`src/rtl/pulse_mode_ctrl.sv`:
```
// Pulsed-enable sequencer for a shift-register latch chain: issues N enable pulses of PW cycles separated by 1-cycle gaps.
// Optional build macro MODE_CHECK_EN rejects start requests carrying an invalid mode (101..111) and pulses err.
module pulse_mode_ctrl #(
  parameter int unsigned WIDTH = 4,
  parameter int unsigned PW    = 1
) (
  input  logic       clk,
  input  logic       rst,
  input  logic       start,
  input  logic [2:0] mode,
  input  logic       abort,
  output logic [2:0] sel,
  output logic       En1,
  output logic       En2,
  output logic       busy,
  output logic       done,
  output logic       err
);

  localparam int unsigned CW = $clog2(WIDTH + 1);

  localparam logic [2:0] MODE_PISO = 3'b010;
  localparam logic [2:0] MODE_PIPO = 3'b011;

  typedef enum logic [1:0] {
    IDLE  = 2'd0,
    PULSE = 2'd1,
    GAP   = 2'd2,
    DONE  = 2'd3
  } state_t;

  state_t        state, state_nx;
  logic [CW-1:0] pcnt, pcnt_nx, pcnt_inc_c, npulse_c;
  logic [3:0]    pwcnt, pwcnt_nx;
  logic [2:0]    sel_nx;
  logic          en1_nx, en2_nx, busy_nx, done_nx, err_nx;
  logic          bad_mode_c;

`ifdef MODE_CHECK_EN
  assign bad_mode_c = (mode > 3'b100);
`else
  assign bad_mode_c = 1'b0;
`endif

  // Pulse count for the latched operation: a parallel load needs one strobe only.
  assign npulse_c   = (sel == MODE_PIPO) ? CW'(1) : CW'(WIDTH);
  assign pcnt_inc_c = pcnt + CW'(1);

  // State and registered outputs
  always_ff @(posedge clk or posedge rst) begin
    if (rst) begin
      state <= IDLE;
      pcnt  <= '0;
      pwcnt <= '0;
      sel   <= '0;
      En1   <= 1'b0;
      En2   <= 1'b0;
      busy  <= 1'b0;
      done  <= 1'b0;
    end else begin
      state <= state_nx;
      pcnt  <= pcnt_nx;
      pwcnt <= pwcnt_nx;
      sel   <= sel_nx;
      En1   <= en1_nx;
      En2   <= en2_nx;
      busy  <= busy_nx;
      done  <= done_nx;
    end
  end

`ifdef MODE_CHECK_EN
  always_ff @(posedge clk or posedge rst) begin
    if (rst) err <= 1'b0;
    else     err <= err_nx;
  end
`else
  assign err = 1'b0;
`endif

  // Next state; outputs are derived from the next state so they register in step with it
  always_comb begin
    state_nx = state;
    pcnt_nx  = pcnt;
    pwcnt_nx = pwcnt;
    sel_nx   = sel;
    err_nx   = 1'b0;

    case (state)
      IDLE: begin
        if (start && !abort) begin
          if (bad_mode_c) begin
            err_nx = 1'b1;
          end else begin
            sel_nx   = mode;
            pcnt_nx  = '0;
            pwcnt_nx = '0;
            state_nx = PULSE;
          end
        end
      end
      PULSE: begin
        if (abort) begin
          pwcnt_nx = '0;
          state_nx = IDLE;
        end else if (pwcnt == 4'(PW - 1)) begin
          pwcnt_nx = '0;
          pcnt_nx  = pcnt_inc_c;
          state_nx = (pcnt_inc_c == npulse_c) ? DONE : GAP;
        end else begin
          pwcnt_nx = pwcnt + 4'd1;
        end
      end
      GAP: begin
        state_nx = abort ? IDLE : PULSE;
      end
      DONE: begin
        state_nx = IDLE;
      end
      default: begin
        state_nx = IDLE;
      end
    endcase

    en1_nx  = (state_nx == PULSE) && (sel_nx != MODE_PISO);
    en2_nx  = (state_nx == PULSE) && (sel_nx == MODE_PISO);
    busy_nx = (state_nx == PULSE) || (state_nx == GAP);
    done_nx = (state_nx == DONE);
  end

endmodule

```
`config.mk`:
```
export PLATFORM = asap7
export DESIGN_NAME = pulse_mode_ctrl
export DESIGN_NICKNAME = d
export VERILOG_FILES = /design/src/rtl/pulse_mode_ctrl.sv
export SDC_FILE = /design/constraint.sdc
export NUM_CORES = 1
export LEC_CHECK = 0
export BUFFER_PORTS_ARGS = -buffer_cell BUFx4_ASAP7_75t_R
export CAP_MARGIN = 5
export CORE_MARGIN = 1
export CORE_UTILIZATION = 40
export CORNER = TC
export DETAILED_ROUTE_END_ITERATION = 10
export MAX_ROUTING_LAYER = M5
export SYNTH_ARGS = -nofsm -noshare
export SYNTH_HDL_FRONTEND = slang
export SYNTH_SLANG_ARGS = --single-unit
```
`constraint.sdc`:
```
# times in ps, capacitances in fF
create_clock -name clk -period 215 [get_ports clk]
set_input_delay 0 -clock clk [delete_from_list [all_inputs] [get_ports clk]]
set_output_delay 0 -clock clk [all_outputs]
set_load 0.5 [all_outputs]
```
==> flow_metrics.env, run 1 <==
export IMPL_nets=152
export IMPL_period_minus_slack_ps=220
export IMPL_netlist_area_um2=12.7
export IMPL_endpoint_kind="flop"
export IMPL_cpPeakStageDelay_ps=71
export IMPL_drtIter0Drc=17
export IMPL_via_count=1020
export IMPL_insertion_delay_ps=44
export IMPL_total_power_mw=0.243
export IMPL_wl_per_cell_um=1.34
export IMPL_synth_flop_cell="DFFASRHQNx1"
export IMPL_totalWireLength_um=247
export IMPL_internal_power_mw=0.161
export IMPL_area_growth_pct=43.6
export IMPL_ys_ff_latch=16
export IMPL_combPwrFrac_pct=38.7
export IMPL_hold_class="input pin to flop"
export IMPL_yosysMostFrequentCell="DFFASRHQNx1"
export IMPL_die_h_um=7.64
export IMPL_rsz0062_at_grt="true"
export IMPL_top_layer_used="M5"
export IMPL_cp_max_fo=5
export IMPL_path_class="flop to flop"
export IMPL_setup_worst_path_start_class="flop"
export IMPL_required_ps=247
export IMPL_die_width_um=7.64
export IMPL_fin_skew_ps=3.83
export IMPL_synth_avg_cell_area_um2=0.143
export IMPL_cts_tree="built"
export IMPL_synth_area_leaders="DFFASRHQNx1 48%, AO21x1 6.2%, INVx1 5.2%, NAND2x1 3.4%, AND2x2 2.8%"
export IMPL_finalMaxSlewViolations=0
export IMPL_dr_pass1_iters=3
export IMPL_grt_max_degree=17
export IMPL_yosysTopAreaCell="DFFASRHQNx1"
export IMPL_fmax_mhz=4540
export IMPL_cap_violations=0
export IMPL_gp_congestion=0.493
export IMPL_path_cells="NAND2x1, OR5x2, INVx5, AND3x1, OA21x2"
export IMPL_p_leak_nw=14.9
export IMPL_status="complete, but fails checks"
export IMPL_vias_per_cell=5.54
export IMPL_pwr_share_clk_pct=23.6
export IMPL_cp_arrival_ps=252
export IMPL_netlist_instances=89
export IMPL_antenna_cells=0
export IMPL_violations="setup timing"
export IMPL_ys_warn_count=1
export IMPL_ys_seq_area_share_pct=47.7
export IMPL_io_pins=15
export IMPL_yosys_top_cells_count="16 x DFFASRHQNx1, 15 x INVx1, 9 x AO21x1"
export IMPL_fin_crit_sh_pct=102
export IMPL_p_seq_share_pct=37.7
export IMPL_wl_m3_um=117
export IMPL_drive_gt1_share_pct=41.7
export IMPL_final_setup_tns_ps=-9.30
export IMPL_h_tree_depth=1
export IMPL_clkSlewWorstSetupHoldPaths_ps=29
export IMPL_initial_core_util_pct=42.3
export IMPL_relSlewSlack_pct=58.3
export IMPL_sw_frac_of_total_pct=33.7
export IMPL_clk_path_buf_depth=2
export IMPL_io_buffers=13
export IMPL_switchingPower_mw=0.0819
export IMPL_cts_root_buffer="BUFx2"
export IMPL_grt_pass1_wl_um=418
export IMPL_slowest_stage="OR5x2"
export IMPL_numCtsBuffers=3
export IMPL_track_usage_pct=7.51
export IMPL_ys_async_sr_fraction_pct=100
export IMPL_fin_ws_ps=-5.33
export IMPL_drt_m2_wl_um=95
export IMPL_powerDensity_nw_per_um2=13300
export IMPL_yosys_area_top_type_share_pct=47.7
export IMPL_peakVddDrop_uv=6930
export IMPL_setup_viol=4
export IMPL_postRouteAntennaNets=0
export IMPL_rows=20
export IMPL_grt_pass1_vias=955
export IMPL_gr_total_overflow=0
export IMPL_worst_slew_pin_slew_ps=133
export IMPL_nFillCells=168
export IMPL_synth_cell_types=28
export IMPL_hpwl_um=191
export IMPL_core_area_um2=30.0
export IMPL_dr_wl_m4_um=23
export IMPL_fp_dieArea_um2=58.3
export IMPL_drc_errors=0
export IMPL_clkSinkCount=16
export IMPL_hold_viol=0
per-layer routing:
| layer | GRT usage (%) | vias to the layer above |
|---|---|---|
| M5 | 3.17 | 0 |
| M7 | - | - |
| M6 | - | 0 |
| M3 | 10.9 | 67 |
| M1 | - | 396 |
| M4 | 1.48 | 12 |
| M2 | 12.9 | 545 |
logic make-up (layout without fill, tap and decap cells):
| family | Yosys count | after routing | share of synthesized area [%] |
|---|---|---|---|
| other cells | 2 | 17 | 0.688 |
| compound gates | 25 | 25 | 22.9 |
| xor+xnor | 1 | 1 | 1.26 |
| buf+inv | 19 | 59 | 8.26 |
| simple gates | 26 | 26 | 19.2 |
| flops | 16 | 16 | 47.7 |
stage by stage:
step / util, % / instances / cell area (µm²) / hold WS [ps] / worst slack (ps)
global placement: 55.3 / 165 / 16.6 / 27.5 / -1.92
global route: 60.8 / 184 / 18.3 / 2.96 / -10.0
detailed placement: 55.3 / 165 / 16.6 / 27.0 / -2.59
floorplan: - / 104 / 13.4 / 11.3 / -18.7
CTS: 59.9 / 181 / 18.0 / 3.46 / -5.55
finish: 60.8 / 184 / 18.3 / 4.89 / -5.33
path summary, 6_finish.rpt:
kind / start / to / slack, ps / cells after the start
setup / recovery: pwcnt[1]$_DFFE_PP0P_ / pcnt[2]$_DFFE_PP0P_ / -5 / 5
hold / removal: abort / En1$_DFF_PP0_ / 5 / 4
hold reg to reg: pcnt[1]$_DFFE_PP0P_ / pcnt[1]$_DFFE_PP0P_ / 80 / 2
setup reg to reg: pwcnt[1]$_DFFE_PP0P_ / pcnt[2]$_DFFE_PP0P_ / -5 / 5
max in group asynchronous: rst / sel[0]$_DFF_PP0_ / 180 / 3
min in group asynchronous: rst / busy$_DFF_PP0_ / 7 / 3
layout by cell type, fill, tap and decap left out, drive strengths merged:
master	count
OA211	2
XNOR2	1
OA21	3
AOI21	2
OR3	4
TIEHI	16
AO21	9
AND2	4
TIELO	1
AND5	1
DFFASRHQN	16
OR4	3
OAI22	2
INV	16
BUF	43
AOI211	1
AO32	1
OA31	1
AND4	2
OAI21	3
NAND2	5
OR5	1
AND3	3
AOI221	1
NOR2	3
power groups by stage:
stage                     clock, mW  sequential, mW  combinational (mW)
after CTS                    0.0589          0.0914              0.0923
after floorplan                   0          0.0949              0.0527
final                        0.0574          0.0916              0.0940
after global placement            0          0.0939              0.0871
after global routing         0.0621          0.0924              0.0983
after detailed placement          0          0.0936              0.0874
registers in the layout, indices dropped and copies added (netlist names):
name	cells
En1	1
En2	1
busy	1
done	1
pcnt	3
pwcnt	4
sel	3
state	2
critical path, delay by kind of cell (launching register included):
kind	cells	cell delay (ps)
and+or+nand+nor	3	107
buffers and inverters	1	12
DFF	1	66
AOI/OAI and AO/OA	1	21
final cells by class:
| class | count | area (µm²) | area share (%) |
|---|---|---|---|
| Tie cell | 17 | 0.744 | 4.07 |
| Inverter | 16 | 0.773 | 4.23 |
| Timing Repair Buffer | 39 | 3.57 | 19.6 |
| Multi-Input combinational cell | 52 | 5.54 | 30.4 |
| Tap cell | 40 | 1.17 | 6.39 |
| Sequential cell | 16 | 6.07 | 33.2 |
| Clock buffer | 4 | 0.394 | 2.16 |
what timing repair did:
item / in CTS / in global routing
setup buffers: 6 / 3
hold buffers: 6 / 0
endpoints found under the hold margin: 25 / 0
pin swaps: 2 / 6
cloned: 0 / 0
gates resized for setup: 0 / 1
setup endpoints to repair: 6 / 8
Power figures use the tool's default switching activity.
==> run 2, diff against run 1 <==
Settings changed: CORE_UTILIZATION 40 to 50, PLACE_DENSITY set to 0.76, SETUP_SLACK_MARGIN set to 50.0.
==> flow_metrics.env, run 2 (synthesized netlist as in run 1, its figures left out) <==
export IMPL_status="complete, but fails checks"
export IMPL_violations="setup timing"
export IMPL_grt_pass1_vias=1017
export IMPL_via_count=1051
export IMPL_hold_slack_ps=6.12
export IMPL_drive_gt1_share_pct=46.7
export IMPL_relSlewSlack_pct=59.5
export IMPL_antenna_cells=0
export IMPL_setup_worst_path_start_class="flop"
export IMPL_cp_max_fo=5
export IMPL_cp_arrival_ps=253
export IMPL_setup_viol=3
export IMPL_cts_tree="built"
export IMPL_path_class="flop to flop"
export IMPL_die_h_um=7.04
export IMPL_final_common_cell="BUFx3"
export IMPL_fmax_mhz=4430
export IMPL_vias_per_cell=5.65
export IMPL_gp_congestion=0.512
export IMPL_track_usage_pct=9.27
export IMPL_clkSlewWorstSetupHoldPaths_ps=26
export IMPL_fin_skew_ps=3.16
export IMPL_rsz0062_at_grt="true"
export IMPL_initial_core_util_pct=52.7
export IMPL_finalMaxSlewViolations=0
export IMPL_postRouteAntennaNets=0
export IMPL_rrSetupSlack_ps=-11
export IMPL_total_power_mw=0.235
export IMPL_dr_pass1_iters=2
export IMPL_insertion_delay_ps=43
export IMPL_cts_root_buffer="BUFx2"
export IMPL_wl_per_cell_um=1.46
export IMPL_hold_class="input pin to flop"
export IMPL_hpwl_um=189
export IMPL_grt_pass1_wl_um=449
export IMPL_clk_path_buf_depth=2
export IMPL_fin_crit_sh_pct=105
export IMPL_h_tree_depth=1
export IMPL_core_area_um2=24.1
export IMPL_final_core_util_pct=77.9
export IMPL_period_minus_slack_ps=226
export IMPL_fin_ws_ps=-10.7
export IMPL_top_register="pwcnt"
export IMPL_reg_top3="pwcnt x4, pcnt x3, sel x3"
export IMPL_fp_dieArea_um2=49.6
export IMPL_cap_violations=0
export IMPL_final_cell_mix="23 x BUFx3, 16 x DFFASRHQNx1, 16 x TIEHIx1, 13 x BUFx4, 12 x INVx1"
export IMPL_pre_cts_ws_ps=-3.47
export IMPL_grt_max_degree=17
export IMPL_area_growth_pct=47.9
export IMPL_gr_total_overflow=0
export IMPL_peakVddDrop_uv=6390
export IMPL_numCtsBuffers=3
export IMPL_io_pins=15
export IMPL_required_ps=242
export IMPL_powerDensity_nw_per_um2=12500
export IMPL_largest_reg_flops=4
export IMPL_hold_viol=0
export IMPL_nets=159
export IMPL_io_buffers=13
export IMPL_place_area_um2=16.6
export IMPL_drc_errors=0
export IMPL_rows=18
export IMPL_totalWireLength_um=272
export IMPL_die_width_um=7.04
export IMPL_final_cell_area_um2=18.8
export IMPL_clkSinkCount=16
export IMPL_endpoint_kind="flop"
export IMPL_drtIter0Drc=18
export IMPL_p_leak_nw=16.6
export IMPL_worst_slew_pin_slew_ps=130
run 2: layout make-up:
cell class / count / area (µm²)
Clock buffer: 3 / 0.219
Fill cell: 109 / 5.34
Inverter: 16 / 0.802
Multi-Input combinational cell: 52 / 5.57
Sequential cell: 16 / 6.07
Tap cell: 36 / 1.05
Tie cell: 17 / 0.744
Timing Repair Buffer: 46 / 4.36
run 2: through the flow:
step / cells / TNS [ps]
final: 186 / -13.0
after global routing: 186 / -30.9
after CTS: 183 / -8.89
after detailed placement: 162 / -4.89
after global placement: 162 / 0
after floorplan: 104 / -47.1
run 2: repair_timing:
item	CTS	global route
hold endpoints to repair	23	0
setup buffers	12	3
pin swaps	12	11
gates resized for setup	6	5
hold buffers	6	0
endpoints found under the setup margin	17	18
run 2: critical path, stage by stage, from the launching register on:
cell and delay, ps:
DFFASRHQNx1 67, NAND2x1 13, OR5x2 71, INVx5 12, AND3x1 25, OA21x2 22
run 2: power breakdown:
part	total [mW]	switching [mW]	internal (mW)
clock	0.0395	0.0250	0.0145
sequential	0.0917	0.0119	0.0797
combinational	0.103	0.0461	0.0573
total	0.235	0.0830	0.152
run 2: final timing paths:
check / end / depth (start not counted) / from
max in group asynchronous: sel[1]$_DFF_PP0_ / 3 / rst
min: En1$_DFF_PP0_ / 4 / abort
max reg2reg: pcnt[2]$_DFFE_PP0P_ / 5 / pwcnt[3]$_DFFE_PP0P_
min in group asynchronous: state[1]$_DFF_PP0_ / 3 / rst
max: pcnt[2]$_DFFE_PP0P_ / 5 / pwcnt[3]$_DFFE_PP0P_
min reg2reg: done$_DFF_PP0_ / 2 / pcnt[2]$_DFFE_PP0P_
run 2: metal layers:
layer / track usage (%) / vias up / wire length [µm]
M5: 3.24 / 0 / 11
M1: - / 409 / -
M2: 15.1 / 548 / 93
M3: 14.0 / 81 / 132
M7: - / - / 0
M6: - / 0 / 0
M4: 2.75 / 13 / 34
